$ cat src/rtl/branch_redirect_controller.sv
// Branch redirect controller: after a taken branch resolves in EX, it issues a
// one-shot fetch redirect and squashes the IF/OF and OF/EX latches for
// FLUSH_DEPTH unstalled cycles. It also keeps saturating counts of branches and
// taken branches.
//
// Ports
//   i_clk, i_rst_n           clock (rising edge), synchronous active-low reset
//   i_ex_valid               EX holds a real instruction
//   i_ex_is_branch           EX instruction is a branch/call/ret
//   i_ex_branch_taken        branch unit taken decision
//   i_ex_branch_pc           resolved branch target
//   i_pipe_stall             global pipeline freeze
//   i_clear_stats            synchronous clear of both counters
//   o_pc_redirect_valid      fetch loads o_pc_redirect_target this cycle
//   o_pc_redirect_target     latched branch target
//   o_flush_if_of            squash the IF/OF latch
//   o_flush_of_ex            squash the OF/EX latch
//   o_busy                   redirect or squash window in progress
//   o_branch_count           accepted branches (saturating)
//   o_taken_count            accepted taken branches (saturating)
module branch_redirect_controller #(
    parameter int unsigned ADDR_W      = 32,
    parameter int unsigned FLUSH_DEPTH = 2,
    parameter int unsigned CNT_W       = 16
) (
    input  logic              i_clk,
    input  logic              i_rst_n,
    input  logic              i_ex_valid,
    input  logic              i_ex_is_branch,
    input  logic              i_ex_branch_taken,
    input  logic [ADDR_W-1:0] i_ex_branch_pc,
    input  logic              i_pipe_stall,
    input  logic              i_clear_stats,
    output logic              o_pc_redirect_valid,
    output logic [ADDR_W-1:0] o_pc_redirect_target,
    output logic              o_flush_if_of,
    output logic              o_flush_of_ex,
    output logic              o_busy,
    output logic [CNT_W-1:0]  o_branch_count,
    output logic [CNT_W-1:0]  o_taken_count
);

    // Holds FLUSH_DEPTH-1, the number of squash cycles after the redirect cycle
    localparam int unsigned      SQ_W    = (FLUSH_DEPTH > 1) ? $clog2(FLUSH_DEPTH) : 1;
    localparam logic [SQ_W-1:0]  SQ_INIT = SQ_W'(FLUSH_DEPTH - 1);
    localparam logic [CNT_W-1:0] CNT_MAX = '1;

    typedef enum logic [1:0] {
        ST_IDLE     = 2'd0,
        ST_REDIRECT = 2'd1,
        ST_SQUASH   = 2'd2
    } state_t;

    state_t            r_state;
    state_t            w_state_nxt;
    logic [SQ_W-1:0]   r_sq_cnt;
    logic [SQ_W-1:0]   w_sq_cnt_nxt;
    logic              w_latch_target;
    logic              w_accept;
    logic              r_redirect;
    logic              r_flush;
    logic              r_busy;
    logic [ADDR_W-1:0] r_target;
    logic [CNT_W-1:0]  r_branch_cnt;
    logic [CNT_W-1:0]  r_taken_cnt;

    // Branches are only considered when the window is closed; anything seen
    // during the window is wrong-path.
    assign w_accept = i_ex_valid & i_ex_is_branch & ~i_pipe_stall & (r_state == ST_IDLE);

    // State register
    always_ff @(posedge i_clk) begin
        if (!i_rst_n) begin
            r_state  <= ST_IDLE;
            r_sq_cnt <= '0;
        end else begin
            r_state  <= w_state_nxt;
            r_sq_cnt <= w_sq_cnt_nxt;
        end
    end

    // Next-state logic; stalls freeze the window in place
    always_comb begin
        w_state_nxt    = r_state;
        w_sq_cnt_nxt   = r_sq_cnt;
        w_latch_target = 1'b0;
        unique case (r_state)
            ST_IDLE: begin
                if (w_accept && i_ex_branch_taken) begin
                    w_state_nxt    = ST_REDIRECT;
                    w_latch_target = 1'b1;
                end
            end
            ST_REDIRECT: begin
                if (!i_pipe_stall) begin
                    if (FLUSH_DEPTH <= 1) begin
                        w_state_nxt = ST_IDLE;
                    end else begin
                        w_state_nxt  = ST_SQUASH;
                        w_sq_cnt_nxt = SQ_INIT;
                    end
                end
            end
            ST_SQUASH: begin
                if (!i_pipe_stall) begin
                    w_sq_cnt_nxt = r_sq_cnt - SQ_W'(1);
                    if (r_sq_cnt <= SQ_W'(1)) begin
                        w_state_nxt  = ST_IDLE;
                        w_sq_cnt_nxt = '0;
                    end
                end
            end
            default: begin
                w_state_nxt  = ST_IDLE;
                w_sq_cnt_nxt = '0;
            end
        endcase
    end

    // Outputs registered from the next state so they line up with r_state
    always_ff @(posedge i_clk) begin
        if (!i_rst_n) begin
            r_redirect <= 1'b0;
            r_flush    <= 1'b0;
            r_busy     <= 1'b0;
            r_target   <= '0;
        end else begin
            r_redirect <= (w_state_nxt == ST_REDIRECT);
            r_flush    <= (w_state_nxt != ST_IDLE);
            r_busy     <= (w_state_nxt != ST_IDLE);
            if (w_latch_target) begin
                r_target <= i_ex_branch_pc;
            end
        end
    end

    // Saturating statistics; clear beats a same-cycle increment
    always_ff @(posedge i_clk) begin
        if (!i_rst_n || i_clear_stats) begin
            r_branch_cnt <= '0;
            r_taken_cnt  <= '0;
        end else if (w_accept) begin
            if (r_branch_cnt != CNT_MAX) begin
                r_branch_cnt <= r_branch_cnt + CNT_W'(1);
            end
            if (i_ex_branch_taken && (r_taken_cnt != CNT_MAX)) begin
                r_taken_cnt <= r_taken_cnt + CNT_W'(1);
            end
        end
    end

    assign o_pc_redirect_valid  = r_redirect;
    assign o_pc_redirect_target = r_target;
    assign o_flush_if_of        = r_flush;
    assign o_flush_of_ex        = r_flush;
    assign o_busy               = r_busy;
    assign o_branch_count       = r_branch_cnt;
    assign o_taken_count        = r_taken_cnt;

endmodule

$ cat config.mk
export PLATFORM = ihp-sg13g2
export DESIGN_NAME = branch_redirect_controller
export DESIGN_NICKNAME = d
export VERILOG_FILES = /design/src/rtl/branch_redirect_controller.sv
export SDC_FILE = /design/constraint.sdc
export NUM_CORES = 1
export LEC_CHECK = 0
export BUFFER_PORTS_ARGS = -buffer_cell sg13g2_buf_1
export CAP_MARGIN = 20
export CORE_MARGIN = 22
export CORE_UTILIZATION = 56
export CTS_BUF_LIST = sg13g2_buf_4 sg13g2_buf_8 sg13g2_buf_16
export DETAILED_ROUTE_END_ITERATION = 16
export GPL_TIMING_DRIVEN = 1
export HOLD_SLACK_MARGIN = 0.03
export PLACE_DENSITY_LB_ADDON = 0.25
export SYNTH_ARGS = -nofsm -noshare
export SYNTH_HDL_FRONTEND = slang
export SYNTH_SLANG_ARGS = --single-unit
$ cat constraint.sdc
create_clock -name i_clk -period 2.4 [get_ports i_clk]
set_input_delay 0.24 -clock i_clk [delete_from_list [all_inputs] [get_ports i_clk]]
set_output_delay 0.24 -clock i_clk [all_outputs]
set_load 0.05 [all_outputs]
Yosys cells after proc, flatten, opt, wreduce, memory -nomap -nowiden
Cells that the tools add are included.
{ "word_totals": {"inputBits": 39, "ff_bits": 68} }
{ "classes": {"n_addsub": 2, "eq_ne": 5, "mux": 6, "reduce_logical": 8, "bitwise_logic": 4} }
{ "ops": {"columns": ["operator", "n"], "rows": [
  ["adder 16 x 1 -> 16 bit, second input constant", 2],
  ["inequality test 16 bit, second input constant", 2],
  ["two-way mux 2 bit", 3],
  ["one-hot mux 2 bit (3 select lines)", 1],
  ["== test 2 x 1 -> 1 bit, second input constant", 2],
  ["AND reduction 2 bit", 2],
  ["bitwise AND 1 bit", 3],
  ["== test 2 bit, second input constant", 1],
  ["logical AND 1 bit", 2],
  ["logical NOT 2 bit", 1],
  ["two-way mux 1 bit", 2],
  ["nonzero test 2 bit", 1],
  ["logical NOT 1 bit", 1],
  ["logical OR 1 bit", 1],
  ["NOT 1 bit", 1]
]} }

Logic depth before layout (Yosys ltp)
Gate-level depths: netlist of the first run.
{ "depth": {"depth_word": 7, "depth_mapped": 6, "mapped_depth_nobuf": 5} }

Least setup slack after synthesis of the first run
Ideal clock, no wire load.
{ "synth_timing": {"path_type": "reg-to-reg", "startpoint": "register r_branch_cnt[0] (netlist: o_branch_count[0])", "endpoint": "register r_branch_cnt[11] (netlist: o_branch_count[11])", "synth_period_minus_slack_ns": 1.319, "setup_slack_ns": 1.081, "path_stages_with_launch": 6, "t_arrival_ns": 1.195, "path_cell_list": "dfrbpq_1 -> nand4_1 -> or4_2 -> nor4_1 -> xnor2_1 -> nor2_1"} }
{ "synth_between": {"elab_chain_cells": 2} }
{ "synth_lines": {"columns": ["item", "line", "text"], "rows": [
  ["from (decl)", "64", "logic [CNT_W-1:0] r_branch_cnt;"],
  ["from (signal assigned)", "144", "r_branch_cnt <= r_branch_cnt + CNT_W'(1);"],
  ["branches (longest 2 deep; another with adder 16 x 1 -> 16 bit)", null, null]
]} }
Parallel ways; which one is timed is not known.
A chain may end at the register's enable or synchronous reset.

Final worst setup path of the first run
{ "layout_timing": {"startpoint": "register r_state[0]", "endpoint": "register r_taken_cnt[7] (netlist: o_taken_count[7])"} }
{ "layout_between": {"elab_chain_cells": 3} }
{ "layout_lines": {"columns": ["item", "line", "text"], "rows": [
  ["from (decl)", "54", "state_t r_state;"],
  ["from (signal assigned)", "77", "r_state <= w_state_nxt;"],
  ["logical NOT 2 bit", null, null],
  ["bitwise AND 1 bit", "69", "assign w_accept = i_ex_valid & i_ex_is_branch & ~i_pipe_stall & (r_state == ST_IDLE);"],
  ["AND reduction 2 bit (no line)", null, null],
  ["to (signal assigned)", "147", "r_taken_cnt <= r_taken_cnt + CNT_W'(1);"],
  ["to (decl)", "65", "logic [CNT_W-1:0] r_taken_cnt;"]
]} }
No other way between the ends.

==> impl_summary.log, run 1 <==
INFO  metric synth_top_cell_area_share = 56.58%
INFO  metric fin_nets = 610
INFO  metric timing_hold_violations_final = 0
INFO  metric synth_flop_cell = sg13g2_dfrbpq_1
INFO  metric post-dp-hpwl = 9994 um
INFO  metric firstDrtPassIters = 4
INFO  metric dpl_worst_slack = 901.0 ps
INFO  metric post_cts_setup_buffer_count = 0
INFO  metric cts_max_path_buffers = 2
INFO  metric violations_in_the_final_reports = max-fanout violations
INFO  metric buffer_ports.inserted = 106
INFO  metric fmaxAchievable = 0.6888 GHz
INFO  metric floorplan.initialDensity = 58.28%
INFO  metric detail_route.vias_per_cell = 5.466
INFO  metric cts_htree_levels = 4
INFO  metric clock_sinks = 67
INFO  metric rsz_0062_raised_after_global_routing = no
INFO  metric finalSetupViolCount = 0
INFO  metric clkSlewWorstSetupHoldPaths = 30 ps
INFO  metric grt_max_degree = 17
INFO  metric cp_max_fo = 8
INFO  metric final_layout_size_suffix_gt1_share = 4.296%
INFO  metric drc_errors = 0
INFO  metric arr_time_crit_path = 1790 ps
INFO  metric synth_area_leaders = sg13g2_dfrbpq_1 (57%), sg13g2_nand2_1 (9.3%), sg13g2_a21oi_1 (7.7%)
INFO  metric tritoncts.num_buffers = 17
INFO  metric timing.setup.tns = 0 ps
INFO  metric stdcell_area = 0.008410 sq mm
INFO  metric cellInternalPower = 2.611 mW
INFO  metric finish.cell_count_without_fillers = 582
INFO  metric worstHoldPathType = input port to register
INFO  metric clock-root-buffer = sg13g2_buf_4
INFO  metric endpoint_kind = register
INFO  metric net_switching_fraction_of_the_power = 15.71%
INFO  metric combinational_group_share_of_total_power = 4.2%
INFO  metric power.share.sequential = 49.4%
INFO  metric worstMarginPinSlew = 326.6 ps
INFO  metric gr-total-overflow = 0
INFO  metric vias_in_the_first_global_route = 3,076
INFO  metric initialDrtViolationCount = 154
INFO  metric static-leakage-power = 153.8 nW
INFO  metric routed_wirelength_normalized_by_instance_count = 23.93 um
INFO  metric placed_area = 0.007060 sq mm
INFO  metric io_pins = 107
INFO  metric gp_congestion = 0.5241
INFO  metric synth.cells.most_frequent = sg13g2_nand2_1 (74), sg13g2_dfrbpq_1 (67), sg13g2_a21oi_1 (49), sg13g2_nor2_1 (29), sg13g2_buf_1 (16)
INFO  metric post-route-min-period = 1452 ps
INFO  metric powerDensity = 368.3 mW/mm^2
INFO  metric yosys.cell_types.count = 32
INFO  metric aggregate_global_route_resource_usage = 9.073%
INFO  metric synth_seq_area_share = 56.58%
INFO  metric antenna_left = 0
INFO  metric die-area = 0.02125 sq mm
INFO  metric area_delta_synth_final = 44.98%
INFO  metric maximum_vdd_drop = 3.184 mV
INFO  metric timing.clock.skew = 3.347 ps
INFO  metric synth_top_area_cell = sg13g2_dfrbpq_1
INFO  metric drv_fanout = 1
INFO  metric startpoint_type = register
INFO  metric global_route_wire_length_before_repair = 21,310 um
INFO  metric clock_tree_from_tritoncts = done
INFO  metric yosysMostFrequentCell = sg13g2_nand2_1
INFO  metric final_critical_path_setup_slack = 948.3 ps
INFO  metric rows = 26
INFO  metric outcome = complete, but fails checks
INFO  metric slew-limit-headroom = 86.98%
INFO  metric final_min_period_over_clock_period = 60.49%
INFO  metric worst_setup_path_class = register to register
INFO  metric fp.coreArea = 0.009954 sq mm
INFO  metric synthCells = 345
INFO  metric tap-cell-count = 0
INFO  metric clock_power_share = 46.4%
INFO  metric worst_endpoint_required_time = 2740 ps
INFO  metric net-switching-power = 0.4865 mW
INFO  metric overall_power_after_layout = 3.097 mW
INFO  metric synth-warning-count = 1
INFO  metric floorplan.die.width = 145.8 um
INFO  metric synth_area_per_cell = 16.81 sq um
INFO  metric synth_seq_cells = 67
INFO  metric antenna_violations_before_repair = 0
INFO  metric inst_count_dp = 519
INFO  metric num_vias = 3,181
INFO  metric synthesis.area = 0.005801 sq mm
INFO  metric drv_slew = 0
INFO  metric clk_latency = 450 ps
INFO  metric antenna_diode_count = 0
INFO  metric floorplan.die.height = 145.8 um
INFO  metric max-cap-violations = 0
INFO  metric drt_wl_total = 13,930 um
[placed cells by master (no fill, tap or decap)]
cell	instances
sg13g2_nor3_2	2
sg13g2_and4_1	6
sg13g2_o21ai_1	8
sg13g2_and3_1	4
sg13g2_buf_1	126
sg13g2_nand2_1	74
sg13g2_xor2_1	3
sg13g2_inv_1	18
sg13g2_nand2_2	1
sg13g2_mux2_1	4
sg13g2_nand3b_1	3
sg13g2_xnor2_1	4
sg13g2_nand2b_1	4
sg13g2_nand4_1	5
sg13g2_a22oi_1	1
sg13g2_nor2_2	1
sg13g2_nor4_1	4
sg13g2_nor2_1	29
sg13g2_or2_1	4
sg13g2_nor4_2	2
sg13g2_buf_16	16
sg13g2_or3_1	6
sg13g2_nor2b_1	7
sg13g2_and2_1	6
sg13g2_dfrbpq_1	67
sg13g2_nor2b_2	1
sg13g2_tiehi	67
sg13g2_buf_4	1
sg13g2_or4_1	1
sg13g2_dlygate4sd3_1	33
sg13g2_nor3_1	13
sg13g2_nand3_1	11
sg13g2_or4_2	1
sg13g2_a21oi_1	49
[power groups by stage]
stage	registers, mW	clock network (mW)	logic, mW
2_1_floorplan	1.56	0	0.0385
3_3_place_gp	1.55	0	0.0899
3_5_place_dp	1.55	0	0.0912
4_1_cts	1.53	1.45	0.125
5_1_grt	1.53	1.50	0.141
6_report	1.53	1.44	0.130
[kinds of logic after synthesis]
family / count (synthesis) / synth area share (%)
AND/OR/NAND/NOR: 185 / 28.40
buffers and inverters: 23 / 2.784
multiplexers: 4 / 1.251
AO/OA/AOI/OAI: 58 / 9.102
flip-flops: 67 / 56.58
other: 1 / 0.1251
XOR/XNOR: 7 / 1.752
[critical path, stage by stage (launching register included)]
cell and delay [ps]:
sg13g2_dfrbpq_1 250, sg13g2_nor2_1 120, sg13g2_nand3_1 240, sg13g2_buf_1 190
sg13g2_or2_1 200, sg13g2_nor3_1 150, sg13g2_mux2_1 190
[stage by stage]
step | utilization, % | hold WS (ps)
finish | 84.49 | 57.79
global route | 84.49 | 56.78
CTS | 84.49 | 46.91
detailed placement | 70.93 | 288.3
global placement | 70.93 | 282.9
floorplan | - | 344.9
[cell type report]
type / instances / area (sq um)
Inverter: 5 / 27.22
Clock inverter: 13 / 70.76
Sequential cell: 67 / 3282
Clock buffer: 17 / 740.3
Fill cell: 379 / 1544
Tie cell: 67 / 486.3
Timing Repair Buffer: 159 / 1453
Multi-Input combinational cell: 254 / 2350
[worst paths after layout]
check / startpoint / to / slack (ps) / depth (start not counted)
worst min register to register: o_taken_count[10]$_SDFFE_PP0P_ / o_taken_count[10]$_SDFFE_PP0P_ / 300 / 2
worst max register to register: r_state[0]$_SDFF_PN0_ / o_taken_count[7]$_SDFFE_PP0P_ / 950 / 6
worst min-delay path: i_clear_stats / o_taken_count[10]$_SDFFE_PP0P_ / 60 / 4
worst max-delay path: r_state[0]$_SDFF_PN0_ / o_taken_count[7]$_SDFFE_PP0P_ / 950 / 6
[flip-flops by register name, summed over array words and instances (netlist names)]
register and cells:
o_branch_count 16, o_busy 1, o_taken_count 16, o_pc_redirect_target 32, r_state 2
[routing by layer]
metal | wire length [um] | track usage (%)
Metal5 | 0 | 0
Metal4 | 471 | 0.4777
Metal3 | 5019 | 11.35
Metal2 | 8438 | 26.45
[timing repair]
action                                 CTS  global route
hold buffers                            33             0
endpoints found under the hold margin   33             0
gates resized for setup                  0             0
Power figures use the tool's default switching activity.
==> run 2: changes to the inputs <==
Settings changed: CORE_UTILIZATION 56 to 52.
Clock period 2.4 ns to 1.4 ns, I/O delays scaled along.
==> run 2 against run 1 <==
The flow still finishes with violations (max-fanout violations). Hold slack improved by 44 ps. Clock skew rose by 2.4 ps. First-iteration DRC count rose by 12%. Sequential share of layout area fell by 0.74 points. Clock-buffer cell count did not move. Total power rose by 72%. Critical path depth did not move.
==> impl_summary.log, run 2 (synthesis gave the netlist of run 1 again) <==
INFO  metric worstMarginPinSlew = 335.1 ps (+8.473 ps)
INFO  metric antenna_diode_count = 0 (unchanged)
INFO  metric floorplan.die.height = 149.6 um (+2.6%)
INFO  metric layout_commonest_cell = sg13g2_buf_1
INFO  metric antenna_left = 0 (unchanged)
INFO  metric drc_errors = 0 (unchanged)
INFO  metric worst_endpoint_required_time = 1740 ps (-1000 ps)
INFO  metric static-leakage-power = 190.1 nW (+24%)
INFO  metric floorplan.die.width = 149.6 um (+2.6%)
INFO  metric maximum_vdd_drop = 8.548 mV (+170%)
INFO  metric firstDrtPassIters = 4 (unchanged)
INFO  metric global_route_wire_length_before_repair = 21,120 um (-0.91%)
INFO  metric area_delta_synth_final = 47.76%
INFO  metric powerDensity = 622.3 mW/mm^2 (+69%)
INFO  metric timing.setup.tns = 0 ps (unchanged)
INFO  metric post-route-min-period = 1289 ps (-163.0 ps)
INFO  metric grt_max_degree = 17 (unchanged)
INFO  metric fillers = 460 (+21%)
INFO  metric gp_congestion = 0.5520 (+5.3%)
INFO  metric most-common-layout-cells = sg13g2_buf_1 (132), sg13g2_nand2_1 (74), sg13g2_dfrbpq_1 (67), sg13g2_tiehi (67), sg13g2_a21oi_1 (49)
INFO  metric fmaxAchievable = 0.7760 GHz (+13%)
INFO  metric finish.cell_count_without_fillers = 597 (+2.6%)
INFO  metric critical_path.slowest_cell = sg13g2_dlygate4sd3_1
INFO  metric hold_start = i_ex_valid
INFO  metric antenna_violations_before_repair = 0 (unchanged)
INFO  metric aggregate_global_route_resource_usage = 8.694% (-0.38 points)
INFO  metric max-cap-violations = 0 (unchanged)
INFO  metric fp.coreArea = 0.01073 sq mm (+7.8%)
INFO  metric drv_slew = 0 (unchanged)
INFO  metric drv_fanout = 1 (unchanged)
INFO  metric violations_in_the_final_reports = max-fanout violations
INFO  metric floorplan.initialDensity = 54.07% (-4.2 points)
INFO  metric timing_hold_violations_final = 0 (unchanged)
INFO  metric finalSetupViolCount = 0 (unchanged)
INFO  metric vias_in_the_first_global_route = 3,182 (+3.4%)
INFO  metric min_path_cells = 5 (+1)
INFO  metric clock-root-buffer = sg13g2_buf_4
INFO  metric inst_count_dp = 525 (+1.2%)
INFO  metric num_vias = 3,051 (-4.1%)
INFO  metric die-area = 0.02238 sq mm (+5.3%)
INFO  metric worst_setup_path_class = register to register
INFO  metric slew-limit-headroom = 86.64% (-0.34 points)
INFO  metric worst_hold_path.endpoint = o_branch_count[0]$_SDFFE_PP0P_
INFO  metric routed_wirelength_normalized_by_instance_count = 22.83 um (-4.6%)
INFO  metric endpoint_kind = register
INFO  metric worst-path-stages = 6 (unchanged)
INFO  metric initialDrtViolationCount = 172 (+12%)
INFO  metric startpoint_type = register
INFO  metric drt_wl_total = 13,630 um (-2.1%)
INFO  metric top_delay_family_on_crit_path = buffers and inverters
INFO  metric hold-worst-slack = 101.7 ps (+43.87 ps)
INFO  metric final_min_period_over_clock_period = 92.05% (+32 points)
INFO  metric cts_htree_levels = 4 (unchanged)
INFO  metric tritoncts.num_buffers = 17 (unchanged)
INFO  metric buffer_ports.inserted = 106 (unchanged)
INFO  metric clock_tree_from_tritoncts = done
INFO  metric detail_route.vias_per_cell = 5.111 (-6.5%)
INFO  metric r2r_setup_slack = 110 ps (-840 ps)
INFO  metric clk_latency = 460 ps (about the same)
INFO  metric fin_nets = 625 (+2.5%)
INFO  metric r2r_start = r_state[1]$_SDFF_PN0_
INFO  metric r2r_cells = 6 (unchanged)
INFO  metric gr-total-overflow = 0 (unchanged)
INFO  metric timing.critical_path.cells = nor2_1 > and3_2 > buf_2 > nand2_1 > a21oi_1 > dlygate4sd3_1
INFO  metric cp_max_fo = 7 (-1)
INFO  metric clock_sinks = 67 (unchanged)
INFO  metric crit_buf_inv = 2 (+1)
INFO  metric io_pins = 107 (unchanged)
INFO  metric timing.critical_path.slowest_cell_delay = 380 ps (+130 ps)
INFO  metric rows = 27 (+3.8%)
INFO  metric timing.clock.skew = 5.791 ps (+2.444 ps)
INFO  metric clkSlewWorstSetupHoldPaths = 30 ps (about the same)
INFO  metric rsz_0062_raised_after_global_routing = no
INFO  metric cts_max_path_buffers = 2 (unchanged)
INFO  metric largest_reg_flops = 32 (unchanged)
INFO  metric overall_power_after_layout = 5.334 mW (+72%)
INFO  metric final_layout_size_suffix_gt1_share = 5.025% (+0.73 points)
INFO  metric worstHoldPathType = input port to register
INFO  metric arr_time_crit_path = 1630 ps (-160 ps)
INFO  metric outcome = complete, but fails checks
INFO  metric crit-reg2reg-capture = o_pc_redirect_target[27]$_SDFFE_PN0P_
INFO  metric tap-cell-count = 0 (unchanged)
INFO  metric post-dp-hpwl = 9691 um (-3.0%)
-- run 2: routing by layer --
metal / GRT usage [%] / routed length (um) / vias to the layer above
Metal1: - / - / 1656
Metal2: 24.04 / 7710 / 1322
Metal3: 11.85 / 5467 / 73
Metal4: 0.4838 / 453 / 0
Metal5: 0 / 0 / -
-- run 2: report_power, final --
| part | switching, mW | internal [mW] |
|---|---|---|
| registers | 0.00687 | 2.61 |
| clock network | 0.711 | 1.77 |
| logic | 0.131 | 0.0988 |
-- run 2: metrics by stage --
step           util (%)  setup slack (ps)  instance area [sq um]
2_1_floorplan         -             80.94                   6280
3_3_place_gp      66.23             163.5                   7105
3_5_place_dp      66.23             100.1                   7105
4_1_cts           79.57             16.67                   8537
5_1_grt           79.89             11.57                   8571
6_report          79.89             111.3                   8571
-- run 2: how the worst max path moves through the flow --
stage,startpoint,end,slack (ps)
floorplan,o_branch_count[0]$_SDFFE_PP0P_,o_branch_count[11]$_SDFFE_PP0P_,80
global placement,i_ex_valid,o_pc_redirect_target[14]$_SDFFE_PN0P_,160
detailed placement,o_branch_count[1]$_SDFFE_PP0P_,o_branch_count[14]$_SDFFE_PP0P_,100
CTS,r_state[1]$_SDFF_PN0_,o_pc_redirect_target[27]$_SDFFE_PN0P_,20
global route,r_state[1]$_SDFF_PN0_,o_pc_redirect_target[27]$_SDFFE_PN0P_,10
finish,r_state[1]$_SDFF_PN0_,o_pc_redirect_target[27]$_SDFFE_PN0P_,110
-- run 2: cell type report --
class	instances	area [sq um]	share of cell area [%]
tie cells	67	486.3	5.673
multi-input cells	254	2350	27.41
clock inverters	13	70.76	0.8256
inverters	5	27.22	0.3175
clock buffers	17	740.3	8.637
repair buffers	174	1615	18.84
flip-flops and latches	67	3282	38.29
-- run 2: worst reg2reg max path: cells and delay by family (launching register included) --
| kind | cells | stage delay [ps] |
|---|---|---|
| buffers and inverters | 2 | 510 |
| AO/OA/AOI/OAI | 1 | 70 |
| AND/OR/NAND/NOR | 3 | 360 |
| flip-flops | 1 | 230 |
-- run 2: timing repair --
item	4_1_cts	5_1_grt
hold endpoints to repair	37	0
setup buffers	0	4
gates resized for setup	0	3
hold buffers	38	0
setup endpoints to repair	0	14
==> run 3: changes to the inputs <==
Settings changed: PLACE_DENSITY set to 0.82, PLACE_DENSITY_LB_ADDON 0.25 to unset.
==> run 3 against run 2 <==
Fmax down 1.7%. Core utilization down 0.78 points. Non-clock buffer count is 7 lower. Design area shrank 0.97%. Highest routed layer unchanged. The flow still finishes with violations (max-fanout violations). Flip-flop and latch count is the same. Critical endpoint is now o_pc_redirect_target[19]$_SDFFE_PN0P_. Clock skew increased by 7.6 ps. Via count is 1.1% higher.
==> impl_summary.log, run 3 (synthesis gave the netlist of run 1 again) <==
INFO  metric static-leakage-power = 198.4 nW (+4.4%)
INFO  metric buffer_ports.inserted = 106 (unchanged)
INFO  metric rsz_0062_raised_after_global_routing = no
INFO  metric startpoint_type = register
INFO  metric vias_in_the_first_global_route = 3,097 (-2.7%)
INFO  metric worst_endpoint_required_time = 1710 ps (-30 ps)
INFO  metric io_pins = 107 (unchanged)
INFO  metric antenna_diode_count = 0 (unchanged)
INFO  metric area_delta_synth_final = 46.32%
INFO  metric net-switching-power = 0.8304 mW (-2.2%)
INFO  metric num_vias = 3,086 (+1.1%)
INFO  metric net_switching_fraction_of_the_power = 15.64% (-0.28 points)
INFO  metric cts_htree_levels = 4 (unchanged)
INFO  metric largest_reg_flops = 32 (unchanged)
INFO  metric gp_congestion = 0.5331 (-3.4%)
INFO  metric fp.coreArea = 0.01073 sq mm (unchanged)
INFO  metric post-route-min-period = 1312 ps (+22.76 ps)
INFO  metric global_route_wire_length_before_repair = 20,960 um (-0.75%)
INFO  metric drv_slew = 0 (unchanged)
INFO  metric slew-limit-headroom = 86.93% (+0.29 points)
INFO  metric aggregate_global_route_resource_usage = 8.562% (-0.13 points)
INFO  metric final_min_period_over_clock_period = 93.68% (+1.6 points)
INFO  metric clock_sinks = 67 (unchanged)
INFO  metric clkSlewWorstSetupHoldPaths = 40 ps (about the same)
INFO  metric tritoncts.num_buffers = 17 (unchanged)
INFO  metric layout_commonest_cell = sg13g2_buf_1
INFO  metric firstDrtPassIters = 4 (unchanged)
INFO  metric outcome = complete, but fails checks
INFO  metric grt_max_degree = 17 (unchanged)
INFO  metric violations_in_the_final_reports = max-fanout violations
INFO  metric routed_wirelength_normalized_by_instance_count = 23.21 um (+1.7%)
INFO  metric post-dp-hpwl = 9901 um (+2.2%)
INFO  metric timing_hold_violations_final = 0 (unchanged)
INFO  metric clock_power_share = 46.4% (-0.2 points)
INFO  metric drt_wl_total = 13,700 um (+0.47%)
INFO  metric cp_max_fo = 8 (+1)
INFO  metric tap-cell-count = 0 (unchanged)
INFO  metric power.share.sequential = 49.4% (+0.3 points)
INFO  metric cts_max_path_buffers = 2 (unchanged)
INFO  metric r2r_setup_slack = 90 ps (-20 ps)
INFO  metric detail_route.vias_per_cell = 5.231 (+2.3%)
INFO  metric powerDensity = 625.7 mW/mm^2 (+0.54%)
INFO  metric floorplan.die.height = 149.6 um (unchanged)
INFO  metric cellInternalPower = 4.480 mW (-0.10%)
INFO  metric initialDrtViolationCount = 183 (+6.4%)
INFO  metric floorplan.initialDensity = 54.07% (unchanged)
INFO  metric clock-root-buffer = sg13g2_buf_4
INFO  metric drv_fanout = 1 (unchanged)
INFO  metric max-cap-violations = 0 (unchanged)
INFO  metric placed_area = 0.007105 sq mm (unchanged)
INFO  metric worst_setup_path_class = register to register
INFO  metric clk_latency = 460 ps (about the same)
INFO  metric gr-total-overflow = 0 (unchanged)
INFO  metric timing.clock.skew = 13.41 ps (+7.623 ps)
INFO  metric stdcell_area = 0.008488 sq mm (-0.97%)
INFO  metric final_layout_size_suffix_gt1_share = 4.407% (-0.62 points)
INFO  metric floorplan.die.width = 149.6 um (unchanged)
INFO  metric post_cts_setup_buffer_count = 0 (unchanged)
INFO  metric most-common-layout-cells = sg13g2_buf_1 (131), sg13g2_nand2_1 (74), sg13g2_dfrbpq_1 (67), sg13g2_tiehi (67), sg13g2_a21oi_1 (49)
INFO  metric endpoint_kind = register
INFO  metric finalSetupViolCount = 0 (unchanged)
INFO  metric clock_tree_from_tritoncts = done
INFO  metric worstHoldPathType = input port to register
INFO  metric combinational_group_share_of_total_power = 4.3% (about the same)
INFO  metric rows = 27 (unchanged)
INFO  metric fin_nets = 618 (-1.1%)
INFO  metric die-area = 0.02238 sq mm (unchanged)
INFO  metric drc_errors = 0 (unchanged)
INFO  metric antenna_left = 0 (unchanged)
INFO  metric antenna_violations_before_repair = 0 (unchanged)
INFO  metric maximum_vdd_drop = 7.507 mV (-12%)
INFO  metric fmaxAchievable = 0.7625 GHz (-1.7%)
INFO  metric timing.setup.tns = 0 ps (unchanged)
INFO  metric worstMarginPinSlew = 327.8 ps (-7.246 ps)
INFO  metric arr_time_crit_path = 1630 ps (about the same)
-- run 3: per-layer routing --
layer   wire length [um]  track usage (%)  vias to the layer above
Metal5                 0                0                        -
Metal4               420           0.3997                        0
Metal3              5258            11.35                       53
Metal2              8017            24.17                     1393
Metal1                 -                -                     1640
-- run 3: worst max-delay path, stage by stage (launching register included) --
cell and delay [ps]:
sg13g2_dfrbpq_1 230, sg13g2_nor2_1 100, sg13g2_and3_1 220, sg13g2_buf_1 210
sg13g2_buf_1 200, sg13g2_nand2_1 110, sg13g2_a21oi_1 110
-- run 3: final cells by class --
type | instances | area, sq um
Sequential cell | 67 | 3282
Clock buffer | 17 | 740.3
Clock inverter | 13 | 70.76
Inverter | 5 | 27.22
Fill cell | 441 | 2241
Multi-Input combinational cell | 254 | 2350
Timing Repair Buffer | 167 | 1531
Tie cell | 67 | 486.3
-- run 3: path summary, 6_finish.rpt --
kind / startpoint / end / depth (start not counted)
setup / recovery: r_state[1]$_SDFF_PN0_ / o_pc_redirect_target[19]$_SDFFE_PN0P_ / 6
hold / removal: i_ex_valid / o_branch_count[5]$_SDFFE_PP0P_ / 5
setup reg to reg: r_state[1]$_SDFF_PN0_ / o_pc_redirect_target[19]$_SDFFE_PN0P_ / 6
hold reg to reg: o_pc_redirect_target[21]$_SDFFE_PN0P_ / o_pc_redirect_target[21]$_SDFFE_PN0P_ / 2
-- run 3: power groups by stage --
stage                     logic [mW]  clock network (mW)  registers, mW
final                          0.228                2.46           2.62
after global routing           0.247                2.59           2.62
after CTS                      0.220                2.50           2.62
after detailed placement       0.159                   0           2.65
after global placement         0.157                   0           2.65
after floorplan               0.0660                   0           2.68
-- run 3: stage by stage --
stage | setup WS [ps] | total power, mW | hold slack [ps] | std cells | util (%)
floorplan | 80.94 | 2.749 | 244.9 | 411 | -
global placement | 156.2 | 2.805 | 283.5 | 525 | 66.23
detailed placement | 117.3 | 2.809 | 288.6 | 525 | 66.23
CTS | 117.0 | 5.340 | 56.94 | 590 | 79.11
global route | 3.336 | 5.458 | 67.26 | 590 | 79.11
finish | 88.49 | 5.311 | 69.70 | 590 | 79.11
-- run 3: repair_timing --
action,4_1_cts,5_1_grt
hold endpoints to repair,39,0
resized for setup,0,0
hold buffers,35,0
